This design was run with a modified .lib file in place of the original IHP SG13G2 PDK's. Gate delays, capacitances and power were changed (see the excerpt below), so these are not the results of the original IHP SG13G2. The PDK's .lef, .gds and wire RC files are unchanged.

<file path="config.mk">
export PLATFORM = ihp-sg13g2
export DESIGN_NAME = or_mul_seq_ctrl
export DESIGN_NICKNAME = d
export VERILOG_FILES = /design/src/rtl/or_mul_pkg.sv /design/src/rtl/or_4x4.sv /design/src/rtl/or_mul_seq_ctrl.sv
export SDC_FILE = /design/constraint.sdc
export NUM_CORES = 1
export LEC_CHECK = 0
export BUFFER_PORTS_ARGS = -buffer_cell sg13g2_buf_2
export CAP_MARGIN = 20
export CORE_ASPECT_RATIO = 1.75
export CORE_UTILIZATION = 33
export DETAILED_ROUTE_END_ITERATION = 10
export LIB_FILES = /design/modified/sg13g2_stdcell_typ_1p20V_25C.lib
export PLACE_DENSITY = 0.54
export SETUP_SLACK_MARGIN = 0.5
export SKIP_CTS_REPAIR_TIMING = 1
export SYNTH_ARGS = -nofsm -noshare
export SYNTH_HDL_FRONTEND = slang
export SYNTH_SLANG_ARGS = --single-unit
</file>
<file path="constraint.sdc">
create_clock -name clk -period 5.5 [get_ports clk]
set_clock_uncertainty 0.15 [all_clocks]
set_input_delay 0.55 -clock clk [delete_from_list [all_inputs] [get_ports clk]]
set_output_delay 0.55 -clock clk [all_outputs]
set_load 0.01 [all_outputs]
</file>
<file path="src/rtl/or_mul_pkg.sv">
// Shared types and constants for the OR-based sequential multiplier controller.
package or_mul_pkg;

    typedef enum logic [1:0] {IDLE, MUL, DONE} state_e;

    localparam int NIB  = 4;
    localparam int SUBW = 8;

    function automatic int nibble_count(input int n);
        return n / NIB;
    endfunction

endpackage

</file>
<file path="src/rtl/or_4x4.sv">
// Approximate 4x4 multiplier: partial products are merged with OR instead of added.
module or_4x4
    import or_mul_pkg::*;
(
    input  logic [NIB-1:0]  a_i,
    input  logic [NIB-1:0]  b_i,
    output logic [SUBW-1:0] p_o
);

    // Bit 7 is tied high, so every approximate sub-product is at least 0x80.
    always_comb begin
        p_o = 8'h80;
        for (int j = 0; j < NIB; j++) begin
            if (b_i[j]) begin
                p_o[6:0] = p_o[6:0] | (7'(a_i) << j);
            end
        end
    end

endmodule

</file>
<file path="src/rtl/or_mul_seq_ctrl.sv">
// Sequential multiplier: one shared 4x4 core walks every nibble pair and
// shift-accumulates the sub-products into a 2N-bit result.
module or_mul_seq_ctrl
    import or_mul_pkg::*;
#(
    parameter int N = 8,
    parameter logic [(N/4)*(N/4)-1:0] APPROX_MASK = '1
) (
    input  logic           clk,
    input  logic           rst,
    input  logic           in_valid,
    output logic           in_ready,
    input  logic [N-1:0]   in_a,
    input  logic [N-1:0]   in_b,
    output logic           out_valid,
    input  logic           out_ready,
    output logic [2*N-1:0] out_y,
    output logic           busy
);

    localparam int P  = nibble_count(N);
    localparam int K  = P * P;
    localparam int KW = (K > 1) ? $clog2(K) : 1;
    localparam int W2 = 2 * N;

    state_e          state_q;
    logic [KW-1:0]   k_q;
    logic [N-1:0]    a_q;
    logic [N-1:0]    b_q;
    logic [W2-1:0]   acc_q;
    logic [W2-1:0]   acc_d;

    logic [KW-1:0]   i_w;
    logic [KW-1:0]   j_w;
    logic [NIB-1:0]  a_nib;
    logic [NIB-1:0]  b_nib;
    logic [SUBW-1:0] apx_sub;
    logic [SUBW-1:0] ex_sub;
    logic [SUBW-1:0] sub;

    // k walks the multiplicand nibble fastest: i = k mod P, j = k div P.
    assign i_w   = k_q % KW'(P);
    assign j_w   = k_q / KW'(P);
    assign a_nib = NIB'(a_q >> (NIB * i_w));
    assign b_nib = NIB'(b_q >> (NIB * j_w));

    or_4x4 u_core (
        .a_i (a_nib),
        .b_i (b_nib),
        .p_o (apx_sub)
    );

    assign ex_sub = SUBW'(a_nib) * SUBW'(b_nib);
    assign sub    = APPROX_MASK[k_q] ? apx_sub : ex_sub;
    assign acc_d  = acc_q + (W2'(sub) << (NIB * (i_w + j_w)));

    always_ff @(posedge clk) begin
        if (rst) begin
            state_q <= IDLE;
            k_q     <= '0;
            a_q     <= '0;
            b_q     <= '0;
            acc_q   <= '0;
        end else begin
            case (state_q)
                IDLE: begin
                    if (in_valid) begin
                        a_q     <= in_a;
                        b_q     <= in_b;
                        acc_q   <= '0;
                        k_q     <= '0;
                        state_q <= MUL;
                    end
                end
                MUL: begin
                    acc_q <= acc_d;
                    if (k_q == KW'(K - 1)) begin
                        k_q     <= '0;
                        state_q <= DONE;
                    end else begin
                        k_q <= k_q + KW'(1);
                    end
                end
                DONE: begin
                    // Hand-off returns to IDLE only; a new operand pair waits a cycle.
                    if (out_ready) begin
                        state_q <= IDLE;
                    end
                end
                default: state_q <= IDLE;
            endcase
        end
    end

    assign in_ready  = (state_q == IDLE);
    assign out_valid = (state_q == DONE);
    assign busy      = (state_q != IDLE);
    assign out_y     = acc_q;

endmodule

</file>
<file path="ihp-sg13g2_excerpts/config.mk">
# From ihp-sg13g2/config.mk (excerpt)
# The design's config.mk overrides what is set with ?=.
export DONT_USE_CELLS += \
sg13g2_lgcp_1 \
sg13g2_sighold \
sg13g2_slgcp_1 \
sg13g2_dfrbp_2
export CORE_MARGIN ?= 17.5
export PLACE_DENSITY ?= 0.65
export MIN_ROUTING_LAYER    ?= Metal2
export MAX_ROUTING_LAYER    ?= Metal5
</file>
<file path="ihp-sg13g2_excerpts/tech.lef">
# From ihp-sg13g2/lef/sg13g2_tech.lef (excerpt)
LAYER Metal2
  TYPE ROUTING ;
  DIRECTION VERTICAL ;
  PITCH 0.48 ;
  WIDTH 0.20 ;
END Metal2
LAYER Metal3
  TYPE ROUTING ;
  DIRECTION HORIZONTAL ;
  PITCH 0.42 ;
  WIDTH 0.20 ;
END Metal3
LAYER Metal4
  TYPE ROUTING ;
  DIRECTION VERTICAL ;
  PITCH 0.48 ;
  WIDTH 0.20 ;
END Metal4
LAYER Metal5
  TYPE ROUTING ;
  DIRECTION HORIZONTAL ;
  PITCH 0.42 ;
  WIDTH 0.20 ;
END Metal5
# From ihp-sg13g2/lef/sg13g2_stdcell.lef (excerpt)
SITE CoreSite
  CLASS CORE ;
  SIZE 0.48 BY 3.78 ;
END CoreSite
</file>
<file path="ihp-sg13g2_excerpts/setRC.tcl">
# From ihp-sg13g2/setRC.tcl (excerpt)
# Resistance in kohm and capacitance in pF, per um of wire. Final timing uses extracted values instead.
set_layer_rc -layer Metal2 -resistance 2.53519E-03 -capacitance 1.69121E-04
set_layer_rc -layer Metal3 -resistance 1.54329E-03 -capacitance 1.82832E-04
set_layer_rc -layer Metal4 -resistance 6.31424E-04 -capacitance 1.66454E-04
set_layer_rc -layer Metal5 -resistance 6.84051E-04 -capacitance 8.57431E-05
set_wire_rc -signal -resistance 2.07259E-03 -capacitance 1.73072E-04
set_wire_rc -clock -resistance 2.48603E-03 -capacitance 1.44812E-04
</file>
<file path="ihp-sg13g2_excerpts/modified/cells.lib">
/* modified .lib (not the original values) */
/* Excerpt of the modified library that the flow read. It holds, for a selection of cell families,
   the type with the most instances after synthesis (run 1). It also covers part of the worst setup
   path after layout (run 1). Some of that path's arcs have their delay table, with only the index
   points near the path's slews and loads. Where several tables fit an arc's edges, the slowest sets
   its delay; tables that set no delay on this path are left out. The other tables are samples, cut
   to their first index points. Everything else is left out. */
/* /design/modified/sg13g2_stdcell_typ_1p20V_25C.lib (modified) */
library (sg13g2_stdcell_typ_1p20V_25C) {
  delay_model : table_lookup;
  capacitive_load_unit (1,pf);
  leakage_power_unit : "1pW";
  time_unit : "1ns";
  voltage_unit : "1V";
  nom_voltage : 1.2;
  power_lut_template (POWER_7x7ds1) {
    variable_1 : input_transition_time;
    variable_2 : total_output_net_capacitance;
  }
  lu_table_template (TIMING_DELAY_7x7ds1) {
    variable_1 : input_net_transition;
    variable_2 : total_output_net_capacitance;
  }
  power_lut_template (passive_POWER_7x1ds1) {
    variable_1 : input_transition_time;
  }
  cell (sg13g2_a21oi_1) {
    area : 9.072;
    cell_leakage_power : 117.911;
    pin (Y) {
      direction : "output";
      function : "!((A1*A2)+B1)";
      internal_power () {
        related_pin : "B1";
        rise_power (POWER_7x7ds1) {
          index_1 ("0.0186, 0.0966, 0.174");
          index_2 ("0.001, 0.0234");
          values ( \
            "0.00233707, 0.00280336", \
            "0.00227512, 0.00254401", \
            "0.0024356, 0.00246423" \
          );
        }
      }
    }
    pin (A1) {
      direction : "input";
      capacitance : 0.00274267;
    }
    pin (A2) {
      direction : "input";
      capacitance : 0.00277504;
    }
    pin (B1) {
      direction : "input";
      capacitance : 0.00261924;
    }
  }
  cell (sg13g2_a22oi_1) {
    area : 10.8486;
    pin (Y) {
      direction : "output";
      function : "!((A1*A2)+(B1*B2))";
      timing () {
        related_pin : "B1";
        timing_sense : negative_unate;
        timing_type : combinational;
        when : "(A1 * !A2)";
        cell_rise (TIMING_DELAY_7x7ds1) {
          index_1 ("0.0186, 0.0966, 0.174, 0.3294, 0.6408");
          index_2 ("0.001, 0.0234");
          values ( \
            "0.0478902, 0.158999", \
            "0.0735786, 0.189191", \
            "0.0911005, 0.218093", \
            "0.115416, 0.269735", \
            "0.148647, 0.34963" \
          );
        }
      }
    }
    pin (A1) {
      direction : "input";
      capacitance : 0.00282429;
    }
    pin (A2) {
      direction : "input";
      capacitance : 0.00281708;
    }
    pin (B1) {
      direction : "input";
      capacitance : 0.00276446;
    }
    pin (B2) {
      direction : "input";
      capacitance : 0.002744;
    }
  }
  cell (sg13g2_and2_1) {
    area : 9.072;
    cell_leakage_power : 161.004;
    pin (X) {
      direction : "output";
      function : "(A*B)";
    }
    pin (A) {
      direction : "input";
      capacitance : 0.00226288;
    }
    pin (B) {
      direction : "input";
      capacitance : 0.00225715;
    }
  }
  cell (sg13g2_and4_1) {
    area : 14.5152;
    pin (X) {
      direction : "output";
      function : "(A*B*C*D)";
      timing () {
        related_pin : "B";
        timing_sense : positive_unate;
        timing_type : combinational;
        cell_fall (TIMING_DELAY_7x7ds1) {
          index_1 ("0.0966, 0.174");
          index_2 ("0.001, 0.0234, 0.039");
          values ( \
            "0.119315, 0.185056, 0.224418", \
            "0.147226, 0.214876, 0.254312" \
          );
        }
      }
    }
    pin (A) {
      direction : "input";
      capacitance : 0.0021091;
    }
    pin (B) {
      direction : "input";
      capacitance : 0.00222125;
    }
    pin (C) {
      direction : "input";
      capacitance : 0.00221716;
    }
    pin (D) {
      direction : "input";
      capacitance : 0.00222424;
    }
  }
  cell (sg13g2_buf_1) {
    area : 7.2576;
    cell_leakage_power : 174.301;
    pin (X) {
      direction : "output";
      function : "A";
      timing () {
        related_pin : "A";
        timing_sense : positive_unate;
        timing_type : combinational;
        cell_rise (TIMING_DELAY_7x7ds1) {
          index_1 ("0.0186, 0.0966");
          index_2 ("0.0234, 0.039, 0.0648");
          values ( \
            "0.100324, 0.138235, 0.200813", \
            "0.129828, 0.167801, 0.23028" \
          );
        }
      }
    }
    pin (A) {
      direction : "input";
      capacitance : 0.00230866;
    }
  }
  cell (sg13g2_dfrbpq_1) {
    area : 48.9888;
    cell_leakage_power : 515.621;
    pin (Q) {
      direction : "output";
      function : "IQ";
      timing () {
        related_pin : "CLK";
        timing_sense : non_unate;
        timing_type : rising_edge;
        cell_rise (TIMING_DELAY_7x7ds1) {
          index_1 ("0.0186, 0.0966, 0.174");
          index_2 ("0.001, 0.0234");
          values ( \
            "0.123486, 0.175029", \
            "0.153168, 0.205165", \
            "0.173446, 0.225348" \
          );
        }
      }
    }
    pin (CLK) {
      direction : "input";
      capacitance : 0.00240962;
      internal_power () {
        rise_power (passive_POWER_7x1ds1) {
          index_1 ("0.0186, 0.0966");
          values ( \
            "0.0125934, 0.012153" \
          );
        }
      }
    }
    pin (D) {
      direction : "input";
      capacitance : 0.00123507;
    }
    pin (RESET_B) {
      direction : "input";
      capacitance : 0.00442539;
    }
    ff (IQ,IQN) {
      clear : "RESET_B'";
      clocked_on : "CLK";
      next_state : "D";
    }
  }
  cell (sg13g2_inv_1) {
    area : 5.4432;
    cell_leakage_power : 69.9336;
    pin (Y) {
      direction : "output";
      function : "!(A)";
      timing () {
        related_pin : "A";
        timing_sense : negative_unate;
        timing_type : combinational;
        cell_rise (TIMING_DELAY_7x7ds1) {
          index_1 ("0.0186, 0.0966");
          index_2 ("0.001, 0.0234");
          values ( \
            "0.0232381, 0.0959335", \
            "0.0450117, 0.143938" \
          );
        }
      }
    }
    pin (A) {
      direction : "input";
      capacitance : 0.00237998;
    }
  }
  cell (sg13g2_mux2_1) {
    area : 18.144;
    cell_leakage_power : 317.777;
    pin (X) {
      direction : "output";
      function : "(!S*A0)+(S*A1)";
      timing () {
        related_pin : "S";
        timing_sense : negative_unate;
        timing_type : combinational;
        when : "(A0 * !A1)";
        cell_fall (TIMING_DELAY_7x7ds1) {
          index_1 ("0.0966, 0.174");
          index_2 ("0.001, 0.0234");
          values ( \
            "0.177152, 0.245137", \
            "0.199064, 0.266928" \
          );
        }
      }
    }
    pin (A0) {
      direction : "input";
      capacitance : 0.00322544;
    }
    pin (A1) {
      direction : "input";
      capacitance : 0.00334615;
    }
    pin (S) {
      direction : "input";
      capacitance : 0.00585836;
    }
  }
  cell (sg13g2_nand2_1) {
    area : 7.2576;
    cell_leakage_power : 105.619;
    pin (Y) {
      direction : "output";
      function : "!(A*B)";
      internal_power () {
        related_pin : "B";
        rise_power (POWER_7x7ds1) {
          index_1 ("0.0186, 0.0966, 0.174");
          index_2 ("0.001, 0.0234, 0.039");
          values ( \
            "0.00136189, 0.00146489, 0.00144766", \
            "0.00125538, 0.00136985, 0.00137348", \
            "0.0013366, 0.0013268, 0.00135271" \
          );
        }
      }
    }
    pin (A) {
      direction : "input";
      capacitance : 0.00245304;
    }
    pin (B) {
      direction : "input";
      capacitance : 0.0025314;
    }
  }
  cell (sg13g2_nand3_1) {
    area : 9.072;
    pin (Y) {
      direction : "output";
      function : "!(A*B*C)";
      timing () {
        related_pin : "B";
        timing_sense : negative_unate;
        timing_type : combinational;
        cell_fall (TIMING_DELAY_7x7ds1) {
          index_1 ("0.0186, 0.0966, 0.174, 0.3294");
          index_2 ("0.001, 0.0234");
          values ( \
            "0.0442513, 0.156574", \
            "0.0658197, 0.185144", \
            "0.0800426, 0.211327", \
            "0.0992199, 0.256077" \
          );
        }
      }
    }
    pin (A) {
      direction : "input";
      capacitance : 0.0024478;
    }
    pin (B) {
      direction : "input";
      capacitance : 0.00255807;
    }
    pin (C) {
      direction : "input";
      capacitance : 0.00253229;
    }
  }
  cell (sg13g2_nor2_1) {
    area : 7.2576;
    cell_leakage_power : 70.485;
    pin (Y) {
      direction : "output";
      function : "!(A+B)";
    }
    pin (A) {
      direction : "input";
      capacitance : 0.003588;
    }
    pin (B) {
      direction : "input";
      capacitance : 0.00344449;
    }
  }
  cell (sg13g2_nor4_2) {
    area : 21.7728;
    pin (Y) {
      direction : "output";
      function : "!(A+B+C+D)";
      timing () {
        related_pin : "B";
        timing_sense : negative_unate;
        timing_type : combinational;
        cell_rise (TIMING_DELAY_7x7ds1) {
          index_1 ("0.0186, 0.0966");
          index_2 ("0.001, 0.0468");
          values ( \
            "0.0915057, 0.32784", \
            "0.113324, 0.350801" \
          );
        }
      }
    }
    pin (A) {
      direction : "input";
      capacitance : 0.00679548;
    }
    pin (B) {
      direction : "input";
      capacitance : 0.00674625;
    }
    pin (C) {
      direction : "input";
      capacitance : 0.00669303;
    }
    pin (D) {
      direction : "input";
      capacitance : 0.00653008;
    }
  }
  cell (sg13g2_o21ai_1) {
    area : 9.072;
    cell_leakage_power : 132.972;
    pin (Y) {
      direction : "output";
      function : "!((A1+A2)*B1)";
      timing () {
        related_pin : "B1";
        timing_sense : negative_unate;
        timing_type : combinational;
        when : "(!A1 * A2)";
        cell_fall (TIMING_DELAY_7x7ds1) {
          index_1 ("0.0966, 0.174");
          index_2 ("0.0234, 0.039");
          values ( \
            "0.113784, 0.158794", \
            "0.137074, 0.185137" \
          );
        }
      }
    }
    pin (A1) {
      direction : "input";
      capacitance : 0.00411329;
    }
    pin (A2) {
      direction : "input";
      capacitance : 0.00407553;
    }
    pin (B1) {
      direction : "input";
      capacitance : 0.00391575;
    }
  }
  cell (sg13g2_or2_1) {
    area : 9.072;
    cell_leakage_power : 101.108;
    pin (X) {
      direction : "output";
      function : "(A+B)";
    }
    pin (A) {
      direction : "input";
      capacitance : 0.00224656;
    }
    pin (B) {
      direction : "input";
      capacitance : 0.00209038;
    }
  }
  cell (sg13g2_or4_1) {
    area : 14.5152;
    pin (X) {
      direction : "output";
      function : "(A+B+C+D)";
      timing () {
        related_pin : "D";
        timing_sense : positive_unate;
        timing_type : combinational;
        cell_fall (TIMING_DELAY_7x7ds1) {
          index_1 ("0.0186, 0.0966");
          index_2 ("0.001, 0.0234");
          values ( \
            "0.13931, 0.225165", \
            "0.16491, 0.251115" \
          );
        }
      }
    }
    pin (A) {
      direction : "input";
      capacitance : 0.00235494;
    }
    pin (B) {
      direction : "input";
      capacitance : 0.00227241;
    }
    pin (C) {
      direction : "input";
      capacitance : 0.00224259;
    }
    pin (D) {
      direction : "input";
      capacitance : 0.00216788;
    }
  }
  cell (sg13g2_tiehi) {
    area : 7.2576;
    cell_leakage_power : 65.6147;
    pin (L_HI) {
      direction : "output";
      function : "1";
    }
  }
  cell (sg13g2_xor2_1) {
    area : 14.5152;
    cell_leakage_power : 214.388;
    pin (X) {
      direction : "output";
      function : "(A^B)";
      timing () {
        related_pin : "A";
        timing_sense : non_unate;
        timing_type : combinational;
        cell_rise (TIMING_DELAY_7x7ds1) {
          index_1 ("0.0186, 0.0966, 0.174");
          index_2 ("0.001, 0.0234, 0.039");
          values ( \
            "0.0475682, 0.15444, 0.227637", \
            "0.0707451, 0.181251, 0.254686", \
            "0.0849285, 0.20382, 0.27787" \
          );
        }
      }
    }
    pin (A) {
      direction : "input";
      capacitance : 0.00597508;
    }
    pin (B) {
      direction : "input";
      capacitance : 0.00534103;
    }
  }
}
</file>
(results with the modified .lib)
# Cells and area after synthesis (run 1), for the excerpt's cell types
[synth_cell_usage] cell_type="nand2_1" n=66 total_area_um2=479.0
[synth_cell_usage] cell_type="nor2_1" n=42 total_area_um2=304.8
[synth_cell_usage] cell_type="a21oi_1" n=39 total_area_um2=353.8
[synth_cell_usage] cell_type="dfrbpq_1" n=36 total_area_um2=1763.6
[synth_cell_usage] cell_type="o21ai_1" n=26 total_area_um2=235.9
[synth_cell_usage] cell_type="a22oi_1" n=21 total_area_um2=227.8
[synth_cell_usage] cell_type="buf_1" n=17 total_area_um2=123.4
[synth_cell_usage] cell_type="nand3_1" n=16 total_area_um2=145.2
[synth_cell_usage] cell_type="inv_1" n=12 total_area_um2=65.3
[synth_cell_usage] cell_type="mux2_1" n=10 total_area_um2=181.4
[synth_cell_usage] cell_type="and2_1" n=9 total_area_um2=81.6
[synth_cell_usage] cell_type="xor2_1" n=6 total_area_um2=87.1
[synth_cell_usage] cell_type="or2_1" n=5 total_area_um2=45.4
[synth_cell_usage] cell_type="and4_1" n=4 total_area_um2=58.1
[synth_cell_usage] cell_type="nor4_2" n=2 total_area_um2=43.5
[synth_cell_usage] cell_type="or4_1" n=2 total_area_um2=29.0
[synth_cell_usage] cell_type="tiehi" n=1 total_area_um2=7.3
[synth_cell_usage] cell_type="other types (16)" n=58 total_area_um2=751.2
[synth_cell_usage] cell_type="total" n=372 total_area_um2=4983.4

# Cell delays on the worst setup path of the routed design (run 1)
# Extracted parasitics: loads include the wires, and delays are computed at the effective capacitance, not at the whole load.
[layout_launch] kind="register to register" launch_clk_at_ns=0.1484
[layout_arcs] cell_type="dfrbpq_1" arc="CLK->Q" edges="rise->rise" input_wire_delay_ns=0.0000 in_slew_ns=0.0221 load_cap_pF=0.0216 cell_delay_ns=0.1720 t_out_ns=0.3205
[layout_arcs] cell_type="buf_1" arc="A->X" edges="rise->rise" input_wire_delay_ns=0.0001 in_slew_ns=0.0747 load_cap_pF=0.0424 cell_delay_ns=0.1670 t_out_ns=0.4876
[layout_arcs] cell_type="mux2_1" arc="S->X" edges="rise->fall" input_wire_delay_ns=0.0013 in_slew_ns=0.1546 load_cap_pF=0.0218 cell_delay_ns=0.2562 t_out_ns=0.7451
[layout_arcs] cell_type="a22oi_1" arc="B1->Y" edges="fall->rise" input_wire_delay_ns=0.0003 in_slew_ns=0.0949 load_cap_pF=0.0191 cell_delay_ns=0.1664 t_out_ns=0.9118
[layout_arcs] cell_type="a221oi_1" arc="A2->Y" edges="rise->fall" input_wire_delay_ns=0.0002 in_slew_ns=0.1630 load_cap_pF=0.0078 cell_delay_ns=0.1201 t_out_ns=1.0321
[layout_arcs] cell_type="nor4_2" arc="B->Y" edges="fall->rise" input_wire_delay_ns=0.0001 in_slew_ns=0.0934 load_cap_pF=0.0045 cell_delay_ns=0.1307 t_out_ns=1.1628
[layout_arcs] cell_type="nand4_1" arc="D->Y" edges="rise->fall" input_wire_delay_ns=0.0000 in_slew_ns=0.0891 load_cap_pF=0.0230 cell_delay_ns=0.2356 t_out_ns=1.3984
[layout_arcs] cell_type="a22oi_1" arc="B1->Y" edges="fall->rise" input_wire_delay_ns=0.0002 in_slew_ns=0.2287 load_cap_pF=0.0068 cell_delay_ns=0.1350 t_out_ns=1.5336
[layout_arcs] cell_type="nand3_1" arc="B->Y" edges="rise->fall" input_wire_delay_ns=0.0000 in_slew_ns=0.1046 load_cap_pF=0.0221 cell_delay_ns=0.1806 t_out_ns=1.7142
[layout_arcs] cell_type="o21ai_1" arc="A1->Y" edges="fall->rise" input_wire_delay_ns=0.0004 in_slew_ns=0.1691 load_cap_pF=0.0205 cell_delay_ns=0.1795 t_out_ns=1.8942
[layout_arcs] cell_type="o21ai_1" arc="B1->Y" edges="rise->fall" input_wire_delay_ns=0.0002 in_slew_ns=0.1629 load_cap_pF=0.0257 cell_delay_ns=0.1406 t_out_ns=2.0350
[layout_arcs] cell_type="and4_1" arc="B->X" edges="fall->fall" input_wire_delay_ns=0.0004 in_slew_ns=0.1186 load_cap_pF=0.0043 cell_delay_ns=0.1371 t_out_ns=2.1725
[layout_arcs] cell_type="or4_1" arc="D->X" edges="fall->fall" input_wire_delay_ns=0.0000 in_slew_ns=0.0326 load_cap_pF=0.0070 cell_delay_ns=0.1668 t_out_ns=2.3394
[layout_arcs] cell_type="mux2_1" arc="S->X" edges="fall->rise" input_wire_delay_ns=0.0001 in_slew_ns=0.0523 load_cap_pF=0.0062 cell_delay_ns=0.1505 t_out_ns=2.4900
[layout_arcs] cell_type="a21oi_2" arc="A1->Y" edges="rise->fall" input_wire_delay_ns=0.0000 in_slew_ns=0.0442 load_cap_pF=0.0016 cell_delay_ns=0.0390 t_out_ns=2.5290
[layout_capture] arrival_time_ns=2.5291 required_ns=5.4066 path_slack_ns=2.8775

(results with the modified .lib)
==> impl_metrics.py, run 1 <==
metrics = {
    "status": {
        "outcome": "finished clean",
    },
    "worst_setup_path": {
        "crit_family": "simple AND/OR/NAND/NOR gates",
        "end_kind": "flip-flop",
        "critPathMaxStageDelay_ns": 0.26,
        "critPathKind": "reg -> reg",
        "crit_chain": "buf_1 -> mux2_1 -> a22oi_1 -> a221oi_1 -> nor4_2 -> nand4_1 -> a22oi_1 -> nand3_1 -> o21ai_1 -> o21ai_1 -> and4_1 -> or4_1 -> mux2_1 -> a21oi_2",
        "startpoint_type": "flip-flop",
        "worst-path-max-fanout": 7,
        "cp_data_required_time_ns": 5.41,
        "cpMaxStageDelayCell": "mux2_1",
        "cp.arrival_ns": 2.53,
        "crit_buf_inv": 1,
    },
    "final_layout": {
        "nFillCells": 1007,
        "final_area_um2": 5760,
        "drive_gt1_share_pct": 12.5,
        "fin_nets": 475,
        "n_antenna_cell": 0,
        "post-route-util_pct": 39.2,
        "area_growth_pct": 15.6,
    },
    "timing": {
        "setup_viol": 0,
        "slew_viol_final": 0,
        "drv_fanout": 0,
        "period_minus_slack_ns": 2.62,
        "fin_crit_sh_pct": 47.7,
        "rsz0062_at_grt": "no",
        "worst_pin_slew_ns": 0.327,
        "hold_viol": 0,
        "fmax_mhz": 381,
        "tns_ns": 0,
        "relSlewSlack_pct": 87.0,
    },
    "logic_synthesis": {
        "netlist_area_um2": 4980,
        "ys_seq_area_share_pct": 35.4,
        "synth_seq_cells": 36,
        "avgSynthCellArea_um2": 13.4,
        "synth_top_area_share_pct": 35.4,
        "ys_types": 33,
        "synth_ff_type": "dfrbpq_1",
        "yosysTopAreaCell": "dfrbpq_1",
        "synth_common_cells": "nand2_1, nor2_1, a21oi_1",
        "synthTopCellsByArea": "dfrbpq_1, nand2_1, a21oi_1",
        "netlist_instances": 372,
        "yosysMostFrequentCell": "nand2_1",
        "yosys_warnings": 1,
    },
    "place": {
        "dp_hpwl_um": 8500,
        "port_buffers": 38,
        "gp_congestion": 0.484,
        "placed_cell_area_um2": 5510,
    },
    "clock_network": {
        "cts_tree": "built",
        "cts_buffers": 9,
        "clkSinkCount": 36,
        "clock_path_buffers": 2,
        "path_clk_slew_ns": 0.02,
        "htree_levels": 3,
        "clockRootBuffer": "buf_8",
        "clkLatencyLatePin_ns": 0.15,
    },
    "global_routing": {
        "antenna_found_initial": 0,
        "grt_usage_pct": 6.17,
        "grt-ovfl-total": 0,
        "grt_start_max_net_pins": 9,
        "grt_pass1_vias": 2672,
        "grt_pass1_wl_um": 17000,
    },
    "detailed_routing": {
        "routedLengthmetal2_um": 5860,
        "vias_per_cell": 6.04,
        "drt_drc_violations_left": 0,
        "dr_wl_metal4_um": 714,
        "vias": 2762,
        "wl_per_cell_um": 22.9,
        "drtPass1Iterations": 4,
        "drt-initial-drc-count": 142,
        "metal3WireLength_um": 3850,
        "ant_nets": 0,
        "wl_um": 10500,
    },
    "power_and_ir_drop": {
        "pwr-share-seq_pct": 64.9,
        "p_per_area_nw_per_um2": 113,
        "p_clk_share_pct": 26.4,
        "combPwrFrac_pct": 8.8,
        "leakage_nw": 648,
        "intPower_uw": 538,
        "swShare_pct": 17.6,
        "switchingPower_uw": 115,
        "max-vdd-ir-drop_v": 0.00276,
    },
    "floorplan": {
        "tap_cells": 0,
        "die_w_um": 128,
        "start_util_pct": 33.9,
        "dieArea_um2": 25300,
        "core_area_um2": 14700,
        "row_count": 42,
        "ios": 39,
        "die_h_um": 198,
    },
    "hold_path": {
        "hp-class": "reg -> reg",
    },
    "flow_run": {
        "cap_violations": 0,
    },
}
worst register-to-register path, stage by stage, from the launching register on:
cell and delay [ns]:
dfrbpq_1 0.17, buf_1 0.17, mux2_1 0.26, a22oi_1 0.17, a221oi_1 0.12, nor4_2 0.13, nand4_1 0.24, a22oi_1 0.14
nand3_1 0.18, o21ai_1 0.18, o21ai_1 0.14, and4_1 0.14, or4_1 0.17, mux2_1 0.15, a21oi_2 0.04
final timing paths:
| check | startpoint | end | slack [ns] | cells after the start |
|---|---|---|---|---|
| setup / recovery | k_q[1] | out_y[15] | 2.88 | 14 |
| hold / removal | b_q[6] | b_q[6] | 0.08 | 2 |
| setup reg to reg | k_q[1] | out_y[15] | 2.88 | 14 |
| hold reg to reg | b_q[6] | b_q[6] | 0.08 | 2 |
cells in the final DEF (no fill, tap or decap), drive strengths merged, types with 10 or more instances in the layout:
master / count
buf: 70
nand2: 66
nor2: 42
a21oi: 40
dfrbpq: 36
tiehi: 36
o21ai: 26
a22oi: 21
nand3: 16
mux2: 13
inv: 12
nor2b: 10
a21o: 10
final cells by class:
class | count | area (µm²) | share of cell area (%)
multi-input combinational | 303 | 2940 | 51.0
sequential | 36 | 1760 | 30.6
timing repair buffer | 57 | 483 | 8.38
tie | 36 | 261 | 4.53
clock buffer | 13 | 249 | 4.31
inverter | 12 | 65.3 | 1.13
logic make-up after synthesis:
family                    count (synthesis)  share of synthesized area, %
AOI/OAI and AO/OA                       103                          21.0
xor gates and xnor gates                 11                          3.20
buffers and inverters                    32                          5.46
DFF                                      36                          35.4
muxes                                    13                          4.84
other                                     1                         0.146
and+or+nand+nor                         176                          30.0
routing by layer:
metal	track usage, %	part of all wire [%]	up-vias
Metal1	-	-	1471
Metal2	17.3	56	1209
Metal3	8.23	37	80
Metal4	0.0725	6.8	2
Metal5	0	0.36	-
sequential cells by signal (all words and copies together) (netlist names):
signal   flops
k_q          2
a_q          8
b_q          8
out_y       16
state_q      2
metrics by stage:
stage / setup slack, ns / std cells / power (mW) / hold WS (ns)
3_3_place_gp: 2.95 / 444 / 0.484 / 0.0777
4_1_cts: 2.87 / 457 / 0.662 / 0.0845
3_5_place_dp: 2.88 / 444 / 0.484 / 0.0797
5_1_grt: 2.67 / 457 / 0.683 / 0.0981
2_1_floorplan: 3.36 / 407 / 0.466 / 0.0665
6_report: 2.88 / 457 / 0.653 / 0.0801
power groups by stage:
stage | registers (mW) | clock network, mW | logic [mW]
2_1_floorplan | 0.424 | 0 | 0.0415
3_3_place_gp | 0.427 | 0 | 0.0567
3_5_place_dp | 0.427 | 0 | 0.0572
4_1_cts | 0.424 | 0.180 | 0.0575
5_1_grt | 0.425 | 0.192 | 0.0661
6_report | 0.424 | 0.172 | 0.0574
Note: power is estimated with default switching activity, not from simulation.
==> run 2, diff against run 1 <==
==> constraint.sdc (replaced) <==
create_clock -name clk -period 2.67 [get_ports clk]
set_clock_uncertainty 0.15 [all_clocks]
set_input_delay 0.267 -clock clk [delete_from_list [all_inputs] [get_ports clk]]
set_output_delay 0.267 -clock clk [all_outputs]
set_load 0.01 [all_outputs]
(results with the modified .lib)
==> run 2 against run 1 <==
  * Worst setup slack got worse by 2.5 ns
  * Critical path type unchanged
  * Combinational power increased by 110%
  * Via count increased by 3.5%
  * Core utilization increased by 1.2 points
  * Die area unchanged
  * Total power increased by 110%
==> impl_metrics.py, run 2 (synthesized netlist as in run 1, its figures left out) <==
metrics = {
    "status": {
        "outcome": "finished clean",
    },
    "worst_setup_path": {
        "crit_chain": "mux2_2 -> a22oi_1 -> a221oi_1 -> nor4_2 -> nand4_1 -> a22oi_1 -> nand3_1 -> o21ai_1 -> o21ai_1 -> and4_1 -> or4_1 -> mux2_1 -> a21oi_2",
        "cpMaxStageDelayCell": "mux2_2",
        "critPathKind": "reg -> reg",
        "cp.arrival_ns": 2.15,
        "worst-path-max-fanout": 7,
        "crit_family": "compound AO/OA/AOI/OAI gates",
        "critPathMaxStageDelay_ns": 0.23,
        "cp_data_required_time_ns": 2.58,
        "r2r_slack_ns": 0.42,
        "startpoint_type": "flip-flop",
        "crit_buf_inv": 0,
        "end_kind": "flip-flop",
    },
    "power_and_ir_drop": {
        "max-vdd-ir-drop_v": 0.00234,
        "finalPower_mw": 1.36,
        "p_per_area_nw_per_um2": 228,
        "leakage_nw": 639,
    },
    "final_layout": {
        "final_area_um2": 5940,
        "largest_reg_flops": 16,
        "area_growth_pct": 19.1,
        "instances_no_fill": 475,
        "layout_common_cells": "nand2_1, buf_2, nor2_1",
        "mostFrequentLayoutCell": "nand2_1",
        "post-route-util_pct": 40.4,
        "fin_nets": 493,
        "n_antenna_cell": 0,
        "drive_gt1_share_pct": 14.1,
    },
    "place": {
        "placed_cell_area_um2": 5520,
        "dp.cells": 445,
        "dp_hpwl_um": 8390,
        "port_buffers": 38,
        "gp_congestion": 0.481,
        "dp_slack_ns": 0.133,
    },
    "global_routing": {
        "grt_start_max_net_pins": 9,
        "grt_usage_pct": 5.94,
        "use_metal3_pct": 8.20,
        "use_metal2_pct": 16.4,
        "use_metal4_pct": 0,
        "grt_pass1_vias": 2665,
        "grt_pass1_wl_um": 16400,
        "antenna_found_initial": 0,
        "busiest_layer": "Metal2",
        "grt-ovfl-total": 0,
    },
    "detailed_routing": {
        "vias_per_cell": 6.02,
        "drt-initial-drc-count": 181,
        "drtPass1Iterations": 6,
        "vias": 2858,
        "wl_um": 10700,
        "drt_drc_violations_left": 0,
        "ant_nets": 0,
        "wl_per_cell_um": 22.4,
    },
    "clock_network": {
        "clockRootBuffer": "buf_8",
        "clkSinkCount": 36,
        "clkLatencyLatePin_ns": 0.15,
        "cts_buffers": 9,
        "path_clk_slew_ns": 0.02,
        "clock_path_buffers": 2,
        "htree_levels": 3,
        "cts_tree": "built",
    },
    "floorplan": {
        "dieArea_um2": 25300,
        "start_util_pct": 33.9,
        "row_count": 42,
        "tap_cells": 0,
        "die_w_um": 128,
        "ios": 39,
        "core_area_um2": 14700,
        "die_h_um": 198,
    },
    "flow_run": {
        "cap_violations": 0,
    },
    "timing": {
        "period_minus_slack_ns": 2.25,
        "worst_pin_slew_ns": 0.334,
        "hold-worst-slack_ns": 0.0839,
        "tns_ns": 0,
        "fin_ws_ns": 0.422,
        "fin_crit_sh_pct": 84.2,
        "rsz0062_at_grt": "yes",
        "setup_viol": 0,
        "hold_viol": 0,
        "relSlewSlack_pct": 86.7,
        "slew_viol_final": 0,
        "drv_fanout": 0,
        "fmax_mhz": 445,
    },
    "hold_path": {
        "hp-class": "reg -> reg",
    },
}
[run 2: cell count changes in the layout (fill, tap and decap cells not counted)]
cell	previous run	this run
nand2_1	66	63
inv_2	0	1
nor2_2	0	1
a21oi_2	1	2
nor2_1	42	41
buf_8	9	10
dfrbpq_2	0	2
buf_2	42	43
buf_1	19	35
nand2_2	0	3
dfrbpq_1	36	34
a21oi_1	39	38
inv_1	12	11
[run 2: layout make-up]
| cell class | instances | area, µm² |
|---|---|---|
| Fill cell | 1004 | 8770 |
| Multi-Input combinational cell | 303 | 2960 |
| Sequential cell | 36 | 1770 |
| Timing Repair Buffer | 75 | 631 |
| Tie cell | 36 | 261 |
| Clock buffer | 13 | 249 |
| Inverter | 12 | 67.1 |
[run 2: worst paths after layout]
path,depth (start not counted),end,startpoint
setup / recovery,13,out_y[15],k_q[1]
hold / removal,2,b_q[6],b_q[6]
setup reg to reg,13,out_y[15],k_q[1]
hold reg to reg,2,b_q[6],b_q[6]
[run 2: worst register-to-register path, stage delays in order (launching register included)]
cell,delay [ns]
dfrbpq_2,0.17
mux2_2,0.23
a22oi_1,0.18
a221oi_1,0.14
nor4_2,0.13
nand4_1,0.15
a22oi_1,0.12
nand3_1,0.14
o21ai_1,0.14
o21ai_1,0.12
and4_1,0.13
or4_1,0.16
mux2_1,0.15
a21oi_2,0.04
[run 2: power breakdown]
| part | internal [mW] | switching (mW) |
|---|---|---|
| sequential | 0.861 | 0.0131 |
| combinational | 0.0427 | 0.0785 |
| clock | 0.207 | 0.152 |
| total | 1.11 | 0.244 |
[run 2: per-layer routing]
metal,wire (µm),vias up
Metal5,3,-
Metal4,507,2
Metal2,6170,1279
Metal3,3970,76
Metal1,-,1501
